==> config.mk <==
export PLATFORM = ihp-sg13g2
export DESIGN_NAME = reg_file_param
export DESIGN_NICKNAME = d
export VERILOG_FILES = /design/src/rtl/reg_file_param.sv
export SDC_FILE = /design/constraint.sdc
export NUM_CORES = 1
export LEC_CHECK = 0
export BUFFER_PORTS_ARGS = -buffer_cell sg13g2_buf_1
export CORE_ASPECT_RATIO = 1.2
export CORE_MARGIN = 25
export CORE_UTILIZATION = 34
export CTS_CLUSTER_DIAMETER = 60
export CTS_CLUSTER_SIZE = 4
export DETAILED_ROUTE_END_ITERATION = 12
export MAX_ROUTING_LAYER = Metal4
export PLACE_DENSITY = 0.48
export SLEW_MARGIN = 20
export SYNTH_ARGS = -nofsm -noshare
export SYNTH_HDL_FRONTEND = slang
export SYNTH_SLANG_ARGS = --single-unit
==> constraint.sdc <==
create_clock -name clk -period 4 [get_ports clk]
set_input_delay 0.8 -clock clk [delete_from_list [all_inputs] [get_ports clk]]
set_output_delay 0.8 -clock clk [all_outputs]
set_load 0.02 [all_outputs]
==> src/rtl/reg_file_param.sv <==
// Register file: one write port, two synchronous read ports, hardware clear after reset.
// Optional same-cycle write-to-read bypass enabled by defining REG_FILE_BYPASS_EN.
module reg_file_param #(
  parameter int unsigned DATA_W   = 32,
  parameter int unsigned ADDR_W   = 5,
  parameter int unsigned ZERO_REG = 1
) (
  input  logic              clk,
  input  logic              reset,
  output logic              ready,
  input  logic              wr_en,
  input  logic [ADDR_W-1:0] wr_addr,
  input  logic [DATA_W-1:0] wr_data,
  input  logic              rd_en,
  input  logic [ADDR_W-1:0] rd_addr0,
  input  logic [ADDR_W-1:0] rd_addr1,
  output logic [DATA_W-1:0] rd_data0,
  output logic [DATA_W-1:0] rd_data1,
  output logic              rd_valid
);

  localparam int unsigned DEPTH = 1 << ADDR_W;

  localparam logic [0:0] ST_CLEAR = 1'b0;
  localparam logic [0:0] ST_RUN   = 1'b1;

  logic [0:0]        state_q, state_d;
  logic [ADDR_W-1:0] cnt_q, cnt_d;
  logic              ready_q, ready_d;
  logic [DATA_W-1:0] rd_data0_q, rd_data0_d;
  logic [DATA_W-1:0] rd_data1_q, rd_data1_d;
  logic              rd_valid_q, rd_valid_d;

  logic [DATA_W-1:0] mem_q [DEPTH];

  logic              mem_we_c;
  logic [ADDR_W-1:0] mem_waddr_c;
  logic [DATA_W-1:0] mem_wdata_c;
  logic              wr_drop_c;
  logic              zero0_c, zero1_c;
  logic              byp0_c, byp1_c;
  logic [DATA_W-1:0] rd_val0_c, rd_val1_c;

  assign wr_drop_c = (ZERO_REG != 0) && (wr_addr == '0);
  assign zero0_c   = (ZERO_REG != 0) && (rd_addr0 == '0);
  assign zero1_c   = (ZERO_REG != 0) && (rd_addr1 == '0);

`ifdef REG_FILE_BYPASS_EN
  // Forward the in-flight write so readers see it in the same cycle.
  assign byp0_c = wr_en && !wr_drop_c && (wr_addr == rd_addr0);
  assign byp1_c = wr_en && !wr_drop_c && (wr_addr == rd_addr1);
`else
  assign byp0_c = 1'b0;
  assign byp1_c = 1'b0;
`endif

  assign rd_val0_c = zero0_c ? '0 : (byp0_c ? wr_data : mem_q[rd_addr0]);
  assign rd_val1_c = zero1_c ? '0 : (byp1_c ? wr_data : mem_q[rd_addr1]);

  // Next-state and output logic.
  always_comb begin
    state_d     = state_q;
    cnt_d       = cnt_q;
    ready_d     = ready_q;
    rd_data0_d  = rd_data0_q;
    rd_data1_d  = rd_data1_q;
    rd_valid_d  = 1'b0;
    mem_we_c    = 1'b0;
    mem_waddr_c = cnt_q;
    mem_wdata_c = '0;

    case (state_q)
      ST_CLEAR: begin
        mem_we_c    = 1'b1;
        mem_waddr_c = cnt_q;
        mem_wdata_c = '0;
        cnt_d       = cnt_q + ADDR_W'(1);
        if (cnt_q == ADDR_W'(DEPTH - 1)) begin
          state_d = ST_RUN;
          ready_d = 1'b1;
          cnt_d   = '0;
        end
      end
      ST_RUN: begin
        mem_we_c    = wr_en && !wr_drop_c;
        mem_waddr_c = wr_addr;
        mem_wdata_c = wr_data;
        if (rd_en) begin
          rd_data0_d = rd_val0_c;
          rd_data1_d = rd_val1_c;
          rd_valid_d = 1'b1;
        end
      end
      default: begin
        state_d = ST_CLEAR;
        cnt_d   = '0;
        ready_d = 1'b0;
      end
    endcase
  end

  always_ff @(posedge clk or posedge reset) begin
    if (reset) begin
      state_q    <= ST_CLEAR;
      cnt_q      <= '0;
      ready_q    <= 1'b0;
      rd_data0_q <= '0;
      rd_data1_q <= '0;
      rd_valid_q <= 1'b0;
    end else begin
      state_q    <= state_d;
      cnt_q      <= cnt_d;
      ready_q    <= ready_d;
      rd_data0_q <= rd_data0_d;
      rd_data1_q <= rd_data1_d;
      rd_valid_q <= rd_valid_d;
    end
  end

  // Storage has no reset; the clear sequence defines its contents.
  always_ff @(posedge clk) begin
    if (mem_we_c) mem_q[mem_waddr_c] <= mem_wdata_c;
  end

  assign ready    = ready_q;
  assign rd_data0 = rd_data0_q;
  assign rd_data1 = rd_data1_q;
  assign rd_valid = rd_valid_q;

endmodule

==> results of run 1 <==
==> kinds of logic after synthesis <==
group | after synthesis | share of synthesized area
XOR/XNOR | 5 | 0.000676
flip-flops | 1096 | 0.500
buffers and inverters | 618 | 0.0777
AO/OA/AOI/OAI | 1210 | 0.113
multiplexers | 859 | 0.217
other | 1 | 0.0000676
AND/OR/NAND/NOR | 1242 | 0.0915
==> layout make-up <==
cell class	instances	area, µm²
clock buffers	401	18200
flip-flops and latches	1096	53700
fillers	18500	182000
inverters	19	103
repair buffers	903	6940
tie cells	1024	7430
clock inverters	6	36.3
multi-input cells	3316	45300
diodes	9	49.0
==> Yosys cell counts (all sizes together), types with 7 or more instances <==
cell type and count:
nor2b 12, nand3b 9, inv 19, nor2 8
nand3 68, mux2 475, mux4 384, buf 599
dfrbpq 1096, a22oi 139, nand4 38, a21oi 32
a221oi 92, a21o 113, and4 30, nor3 7
o21ai 834, and2 91, nand2 965
==> flip-flops by register name, summed over array words and instances, names as in the netlist <==
signal / cells
mem_q: 1024
rd_data0: 32
rd_data1: 32
cnt_q: 5
rd_valid: 1
ready: 1
state_q: 1
==> power breakdown <==
part	switching (W)	internal (W)
combinational	0.00124	0.00115
clock	0.00517	0.0145
sequential	0.000501	0.0160
total	0.00691	0.0317
==> metrics by stage <==
step / setup slack, ns / cell area [µm²] / instances / power [W] / hold WS, ns
floorplan: 1.74 / 115000 / 6054 / 0.0182 / 0.264
global placement: 0.818 / 113000 / 6358 / 0.0190 / 0.274
detailed placement: 0.779 / 113000 / 6358 / 0.0190 / 0.276
CTS: 1.24 / 132000 / 6765 / 0.0386 / 0.284
global route: 1.01 / 132000 / 6766 / 0.0395 / 0.287
finish: 1.23 / 132000 / 6774 / 0.0386 / 0.282
==> worst paths after layout <==
kind / end / slack [ns] / startpoint
worst min register to register: mem_q[0][11] / 0.28 / mem_q[0][11]
min in group asynchronous: rd_data1[2] / 0.91 / reset
worst max-delay path: rd_data0[19] / 1.23 / rd_addr0[3]
worst min-delay path: mem_q[0][11] / 0.28 / mem_q[0][11]
max in group asynchronous: rd_data1[22] / 2.26 / reset
worst max register to register: mem_q[6][25] / 1.23 / state_q
==> worst max-delay path: cells and delay by family <==
family,cells,cell delay [ns]
AO/OA/AOI/OAI,4,0.43
buffers and inverters,4,1.09
AND/OR/NAND/NOR,1,0.77
==> per-layer routing <==
layer	wire length, µm	track usage	up-vias
Metal3	143000	0.175	830
Metal4	7840	0.00236	0
Metal2	157000	0.241	21700
Metal5	0	-	-
Metal1	-	-	22100
==> summary.txt, run 1 <==
Global route
  • Total GRT Usage: 0.142
  • Initial antenna violation count: 8
  • First-pass GRT wire length: 423000 µm
  • Largest net degree at the start of global routing: 17
  • GRT overflow: 0
  • Number of global-route vias before repair: 46000

Worst hold path
  • Worst min-delay path category: register to register
  • Hold depth: 1

Floorplanning
  • DIE HEIGHT: 665 µm
  • Die span in x: 563 µm
  • N_taps: 0
  • Rows: 162
  • DIE AREA: 375000 µm²
  • Initial cell density of the core: 0.342
  • # IOs: 117
  • Core ar.: 314000 µm²

Final layout
  • Layout area overhead: 22.7%
  • Commonest non-fill, non-tap cell in the layout: dfrbpq_1
  • Share of cells above drive strength 1: 0.0778
  • Final #Nets: 6768
  • Fin util: 0.420
  • Highest-count cells in the layout ignoring fill and taps: dfrbpq_1 (1096), tiehi (1024), nand2_1 (965)

Clock network
  • H-tree depth: 6
  • CTS root buf: buf_16
  • Post-CTS sizing: 0
  • Clock transition at path regs: 0.02 ns
  • Clock Tree Buf Depth: 4
  • TritonCTS clock tree: built
  • CTS Hold Bufs: 0
  • Postcts setup bufs: 0
  • Skew-Pair Late Insertion Delay: 0.46 ns
  • Total CTS buffers: 357
  • CTS sink count: 1096

Power and ir drop
  • Peak supply drop: 8.95 mV
  • Pwr Density: 293 nW/µm²
  • Leakage power: 12300 nW

Timing
  • Final cycle utilization of the critical path: 0.693
  • Pins over their fanout limit: 2
  • Fin Setup TNS: 0 ns
  • Min cycle time layout: 2.77 ns
  • Worst relative slew slack: 0.544
  • Slew Limit Fails: 0
  • Max frequency: 361 MHz
  • Clock skew: 0.0235 ns
  • RSZ-0062 raised after global routing: false
  • Tightest Pin Transition: 1.14 ns
  • Final number of hold-violating endpoints: 0
  • Final setup viols: 0

Flow run
  • Max-cap viol count: 0

Synthesis
  • Synthesized instance count: 5031
  • Mapped cell area: 107000 µm²
  • Yosys warnings: 1
  • Synth unique cells: 33
  • Synth top area cells: dfrbpq_1 (50%), mux4_1 (14%), mux2_1 (8.0%)
  • Top_reg_cell synth: dfrbpq_1
  • Top-area cell type share of the netlist area: 0.500
  • Seq cells post-synth: 1096
  • Cell taking the most area after synthesis: dfrbpq_1
  • Syn avg cell area: 21.3 µm²
  • Sequential fraction of the synthesis area: 0.500

Placed design
  • Routability cong.: 0.588
  • Post-DP HPWL: 236000 µm
  • IO buf count: 116

Setup path
  • Critical Path AT: 3.11 ns
  • Slowest cell delay on critical path: 0.77 ns
  • Worst Setup Start Kind: input port
  • Worst path required time: 4.33 ns
  • Max stage delay cell, worst path: nor3_1
  • Critical path class: input port to register
  • CP Cell Sequence: buf_1, nor3_1, buf_2, buf_2, buf_1, a21o_1, a221oi_1, a21oi_1, a21o_1
  • R2r worst-path depth: 8
  • CP Capture Type: register
  • Crit Path Max Fanout: 8

Status
  • Failing checks: max-fanout violations
  • Outcome: finished, violations left

Routing
  • Vias: 44500
  • Via/cell ratio: 6.58
  • DR pass1 iterations: 5
  • Wirelength per Cell: 45.4 µm
  • Post-route ant nets: 0
  • DR iter-0 viols: 2653
  • Post-route DRC: 0
  • Post-Route WL: 307000 µm
Power figures use the tool's default switching activity.
==> run 2, diff against run 1 <==
- clock period: 4 -> 2.8 ns (I/O delays scaled with it)
==> summary.txt, run 2 (synthesized netlist as in run 1, its figures left out) <==
Timing
  • Pins over their fanout limit: 2 (unchanged)
  • Worst relative slew slack: 0.692 (was 0.544)
  • Clock skew: 0.0129 ns (was 0.0235 ns)
  • Final setup viols: 0 (unchanged)
  • Min cycle time layout: 2.28 ns
  • Slew Limit Fails: 0 (unchanged)
  • Max frequency: 438 MHz
  • Final number of hold-violating endpoints: 0 (unchanged)
  • Final cycle utilization of the critical path: 0.816
  • Tightest Pin Transition: 0.772 ns (was 1.14 ns)
  • Fin Setup TNS: 0 ns (unchanged)
  • Min setup slack post-route: 0.516 ns (was 1.23 ns)
  • RSZ-0062 raised after global routing: false (unchanged)

Clock network
  • Clock Tree Buf Depth: 4 (unchanged)
  • Clock transition at path regs: 0.02 ns (about the same)
  • CTS Hold Bufs: 0 (unchanged)
  • Total CTS buffers: 356 (was 357)
  • H-tree depth: 6 (unchanged)
  • TritonCTS clock tree: built (unchanged)
  • Post-CTS sizing: 0 (unchanged)
  • CTS sink count: 1096 (unchanged)
  • Postcts setup bufs: 0 (unchanged)
  • CTS root buf: buf_16 (unchanged)
  • Skew-Pair Late Insertion Delay: 0.46 ns (about the same)

Final layout
  • Highest-count cells in the layout ignoring fill and taps: dfrbpq_1 (1096), tiehi (1024), nand2_1 (965) (unchanged)
  • Final instance area: 133000 µm² (was 132000 µm²)
  • Commonest non-fill, non-tap cell in the layout: dfrbpq_1 (unchanged)
  • Share of cells above drive strength 1: 0.0989 (was 0.0778)
  • # fillers: 18300 (was 18500)
  • Non-Filler Instances: 6861 (was 6774)
  • Layout area overhead: 24.2% (was 22.7%)
  • Area of the multi-input gates: 45300 µm² (unchanged)
  • FF/Latch Area: 53700 µm² (unchanged)
  • Number of flip-flops under the largest register name: 1024 (unchanged)
  • Biggest register: mem_q (unchanged)
  • Final #Nets: 6856 (was 6768)

Setup path
  • R2r worst-path depth: 10 (was 8)
  • Max stage delay cell, worst path: nand3b_1 (was nor3_1)
  • Register-to-register setup slack: 0.52 ns (was 1.23 ns)
  • Cell mode on critical path: buf_1
  • WP depth: 10 (was 9)
  • Worst path required time: 3.12 ns (was 4.33 ns)
  • CP Cell Sequence: buf_1, buf_1, buf_1, nor2b_2, a21oi_1, nand3b_1, buf_4, buf_2, nand2_1, o21ai_1 (was buf_1, nor3_1, buf_2, buf_2, buf_1, a21o_1, a221oi_1, a21oi_1, a21o_1)
  • CP Capture Type: register (unchanged)
  • Critical Path AT: 2.61 ns (was 3.11 ns)
  • Critical path class: register to register (was input port to register)
  • Worst Path Buf+Inv: 5 (was 4)
  • Worst Setup Start Kind: register (was input port)
  • Crit Path Max Fanout: 7 (was 8)
  • Slowest cell delay on critical path: 0.70 ns (was 0.77 ns)
  • Crit-path leading delay family: buffers and inverters (unchanged)

Routing
  • Metal4 wire len: 9060 µm (was 7840 µm)
  • Post-route DRC: 0 (unchanged)
  • Wirelength per Cell: 44.9 µm (was 45.4 µm)
  • Wire length on Metal2: 157000 µm (about the same)
  • Vias: 44900 (was 44500)
  • DR iter-0 viols: 2622 (was 2653)
  • Post-route ant nets: 0 (unchanged)
  • Via/cell ratio: 6.55 (was 6.58)
  • DR pass1 iterations: 6 (was 5)
  • DR WL Metal3: 143000 µm (about the same)
  • Post-Route WL: 308000 µm (was 307000 µm)

Status
  • Outcome: finished, violations left (unchanged)
  • Failing checks: max-fanout violations (unchanged)

Power and ir drop
  • Pwr Total: 0.0552 W (was 0.0386 W)
  • Pwr Density: 414 nW/µm² (was 293 nW/µm²)
  • Peak supply drop: 14.1 mV (was 8.95 mV)
  • Leakage power: 12300 nW (about the same)

Global route
  • First-pass GRT wire length: 425000 µm (was 423000 µm)
  • GRT overflow: 0 (unchanged)
  • Total GRT Usage: 0.143 (was 0.142)
  • Initial antenna violation count: 15 (was 8)
  • Largest net degree at the start of global routing: 17 (unchanged)
  • Number of global-route vias before repair: 45800 (was 46000)

Placed design
  • Place WS: 0.182 ns (was 0.779 ns)
  • Post-DP Area: 115000 µm² (was 113000 µm²)
  • Post-DP HPWL: 236000 µm (about the same)
  • Routability cong.: 0.587 (was 0.588)
  • Placed cell count: 6447 (was 6358)
  • IO buf count: 116 (unchanged)

Floorplanning
  • N_taps: 0 (unchanged)
  • Core ar.: 314000 µm² (unchanged)
  • DIE AREA: 375000 µm² (unchanged)
  • Initial cell density of the core: 0.342 (unchanged)
  • Die span in x: 563 µm (unchanged)
  • # IOs: 117 (unchanged)
  • Rows: 162 (unchanged)
  • DIE HEIGHT: 665 µm (unchanged)

Worst hold path
  • Worst min-delay path category: register to register (unchanged)
  • Hold depth: 1 (unchanged)

Flow run
  • Max-cap viol count: 0 (unchanged)
## run 2: changes by cell type in the layout (fill, tap and decap cells not counted), sizes merged
cell	change
buf	+89
inv	-2
## run 2: layout make-up
cell class              count  share of cell area
diodes                      9            0.000367
clock buffers             401               0.136
clock inverters             4            0.000163
inverters                  19            0.000776
multi-input cells        3316               0.340
flip-flops and latches   1096               0.403
tie cells                1024              0.0557
repair buffers            992              0.0643
## run 2: final timing paths
| path | start | to |
|---|---|---|
| max in group asynchronous | reset | rd_data0[16] |
| min in group asynchronous | reset | rd_data0[2] |
| min reg2reg | mem_q[0][28] | mem_q[0][28] |
| max reg2reg | state_q | mem_q[6][13] |
| min | mem_q[0][28] | mem_q[0][28] |
| max | state_q | mem_q[6][13] |
## run 2: metrics by stage
| stage | util | hold slack, ns |
|---|---|---|
| after CTS | 0.425 | 0.260 |
| final | 0.425 | 0.283 |
| after floorplan | - | 0.264 |
| after global placement | 0.367 | 0.275 |
| after detailed placement | 0.367 | 0.277 |
| after global routing | 0.425 | 0.277 |
## run 2: where the power goes
| part | internal [W] | switching, W | total [W] |
|---|---|---|---|
| sequential | 0.0229 | 0.000706 | 0.0236 |
| clock | 0.0207 | 0.00734 | 0.0281 |
| combinational | 0.00169 | 0.00178 | 0.00347 |
## run 2: layer usage
| metal | global-route usage | vias up | share of wire |
|---|---|---|---|
| Metal5 | - | - | 0 |
| Metal3 | 0.174 | 919 | 0.46 |
| Metal2 | 0.244 | 21800 | 0.51 |
| Metal1 | - | 22300 | - |
| Metal4 | 0.00259 | 0 | 0.029 |
==> run 3, diff against run 2 <==
- PLACE_DENSITY: 0.48 -> 0.49
- clock period: 2.8 -> 1.9 ns (I/O delays scaled with it)
==> summary.txt, run 3 (synthesized netlist as in run 1, its figures left out) <==
Final layout
  • Number of flip-flops under the largest register name: 1024 (unchanged)
  • Layout area overhead: 27.9% (was 24.2%)
  • Fin util: 0.438 (was 0.425)
  • Biggest register: mem_q (unchanged)
  • Final #Nets: 6989 (was 6856)
  • Area of the multi-input gates: 45300 µm² (about the same)
  • Highest-count cells in the layout ignoring fill and taps: dfrbpq_1 (1096), tiehi (1024), nand2_1 (963) (was dfrbpq_1 (1096), tiehi (1024), nand2_1 (965))
  • Share of cells above drive strength 1: 0.139 (was 0.0989)
  • Commonest non-fill, non-tap cell in the layout: dfrbpq_1 (unchanged)
  • Non-Filler Instances: 6989 (was 6861)
  • FF/Latch Area: 53700 µm² (unchanged)
  • # fillers: 18100 (was 18300)

Floorplanning
  • DIE AREA: 375000 µm² (unchanged)
  • Initial cell density of the core: 0.342 (unchanged)
  • Rows: 162 (unchanged)
  • Die span in x: 563 µm (unchanged)
  • DIE HEIGHT: 665 µm (unchanged)
  • Core ar.: 314000 µm² (unchanged)
  • N_taps: 0 (unchanged)
  • # IOs: 117 (unchanged)

Timing
  • Tightest Pin Transition: 0.518 ns (was 0.772 ns)
  • Final cycle utilization of the critical path: 0.941 (was 0.816)
  • Clock skew: 0.0130 ns (was 0.0129 ns)
  • Final setup viols: 0 (unchanged)
  • Worst relative slew slack: 0.794 (was 0.692)
  • Max frequency: 559 MHz (was 438 MHz)
  • Min cycle time layout: 1.79 ns (was 2.28 ns)
  • RSZ-0062 raised after global routing: true (was false)
  • Min setup slack post-route: 0.113 ns (was 0.516 ns)
  • Fin Setup TNS: 0 ns (unchanged)
  • Slew Limit Fails: 0 (unchanged)
  • Pins over their fanout limit: 1 (was 2)
  • Final number of hold-violating endpoints: 0 (unchanged)

Routing
  • Metal4 wire len: 8560 µm (was 9060 µm)
  • Wirelength per Cell: 43.6 µm (was 44.9 µm)
  • Post-Route WL: 305000 µm (was 308000 µm)
  • Vias: 45300 (was 44900)
  • DR WL Metal3: 141000 µm (was 143000 µm)
  • Via/cell ratio: 6.48 (was 6.55)
  • Top sig layer: Metal4 (unchanged)
  • Post-route ant nets: 0 (unchanged)
  • Post-route DRC: 0 (unchanged)
  • DR iter-0 viols: 2718 (was 2622)
  • DR pass1 iterations: 5 (was 6)
  • Wire length on Metal2: 155000 µm (was 157000 µm)

Clock network
  • CTS sink count: 1096 (unchanged)
  • Total CTS buffers: 358 (was 356)
  • CTS Hold Bufs: 0 (unchanged)
  • CTS root buf: buf_16 (unchanged)
  • Clock transition at path regs: 0.02 ns (about the same)
  • Clock Tree Buf Depth: 4 (unchanged)
  • H-tree depth: 6 (unchanged)
  • TritonCTS clock tree: built (unchanged)
  • Skew-Pair Late Insertion Delay: 0.45 ns (was 0.46 ns)

Flow run
  • Max-cap viol count: 0 (unchanged)

Power and ir drop
  • Peak supply drop: 19.8 mV (was 14.1 mV)
  • Leakage power: 12100 nW (was 12300 nW)
  • Logic gate share of total power: 0.066 (was 0.063)
  • Pwr Density: 594 nW/µm² (was 414 nW/µm²)
  • Cell internal pwr: 0.0671 W (was 0.0453 W)
  • Net Sw Frac: 0.178 (about the same)
  • Net Sw Power: 0.0145 W (was 0.00983 W)
  • Sequential power share: 0.426 (was 0.428)
  • Pwr Total: 0.0816 W (was 0.0552 W)
  • Clock share of power: 0.508 (was 0.509)

Setup path
  • Worst Setup Start Kind: register (unchanged)
  • Max stage delay cell, worst path: nand2_1 (was nand3b_1)
  • Crit Path Max Fanout: 8 (was 7)
  • Cell mode on critical path: buf_1 (unchanged)
  • CP Cell Sequence: buf_1, buf_2, buf_4, buf_1, nand2_1, buf_1, o21ai_1 (was buf_1, buf_1, buf_1, nor2b_2, a21oi_1, nand3b_1, buf_4, buf_2, nand2_1, o21ai_1)
  • Worst path required time: 2.21 ns (was 3.12 ns)
  • Slowest cell delay on critical path: 0.30 ns (was 0.70 ns)
  • Critical Path AT: 2.10 ns (was 2.61 ns)
  • Critical path class: register to register (unchanged)
  • CP Capture Type: register (unchanged)

Placed design
  • IO buf count: 116 (unchanged)
  • Routability cong.: 0.588 (was 0.587)
  • Post-DP HPWL: 234000 µm (was 236000 µm)
  • Placed cell count: 6575 (was 6447)
  • Place WS: -0.0179 ns (was 0.182 ns)

Global route
  • First-pass GRT wire length: 421000 µm (was 425000 µm)
  • Total GRT Usage: 0.141 (was 0.143)
  • Initial antenna violation count: 4 (was 15)
  • Number of global-route vias before repair: 46200 (was 45800)
  • Largest net degree at the start of global routing: 17 (unchanged)
  • GRT overflow: 0 (unchanged)

Status
  • Failing checks: max-fanout violations (unchanged)
  • Outcome: finished, violations left (unchanged)

Worst hold path
  • Worst min-delay path category: input port to register (was register to register)
## run 3: worst max-delay path, delay by kind of cell (launching register included)
family | cells | cell delay, ns
AO/OA/AOI/OAI | 1 | 0.12
buffers and inverters | 5 | 1.02
flip-flops | 1 | 0.21
AND/OR/NAND/NOR | 1 | 0.30
## run 3: worst paths after layout
path	start	to	slack (ns)	cells past startpoint
worst max-delay path	state_q	mem_q[27][15]	0.11	7
worst min-delay path	wr_data[19]	mem_q[9][19]	0.23	3
worst max register to register	state_q	mem_q[27][15]	0.11	7
worst min register to register	mem_q[0][11]	mem_q[0][11]	0.28	1
max in group asynchronous	reset	rd_data1[3]	0.97	4
min in group asynchronous	reset	rd_valid	0.62	2
## run 3: metal layers
metal,global-route usage,vias up
Metal1,-,22500
Metal2,0.241,21900
Metal3,0.172,973
Metal4,0.00166,0
Metal5,-,-
## run 3: final cells by class
class                           count  share of cell area
Inverter                           19            0.000753
Multi-Input combinational cell   3316               0.330
Tie cell                         1024              0.0541
Antenna cell                        1           0.0000396
Clock buffer                      401               0.132
Timing Repair Buffer             1123              0.0911
Clock inverter                      9            0.000396
Sequential cell                  1096               0.391
## run 3: stage by stage
| step | hold WS, ns | cell area, µm² |
|---|---|---|
| 3_3_place_gp | 0.272 | 119000 |
| 6_report | 0.230 | 137000 |
| 3_5_place_dp | 0.275 | 119000 |
| 2_1_floorplan | 0.264 | 115000 |
| 4_1_cts | 0.0867 | 137000 |
| 5_1_grt | 0.0909 | 137000 |
## run 3: power groups by stage
stage / sequential, W / clock (W) / combinational [W]
2_1_floorplan: 0.0346 / 0 / 0.00374
3_3_place_gp: 0.0349 / 0 / 0.00532
3_5_place_dp: 0.0350 / 0 / 0.00537
4_1_cts: 0.0348 / 0.0415 / 0.00539
5_1_grt: 0.0349 / 0.0426 / 0.00586
6_report: 0.0348 / 0.0414 / 0.00542
## run 3: repair_timing
action                                  CTS  global route
setup buffers                             0             3
resized for setup                         0             3
endpoints found under the setup margin    0            31
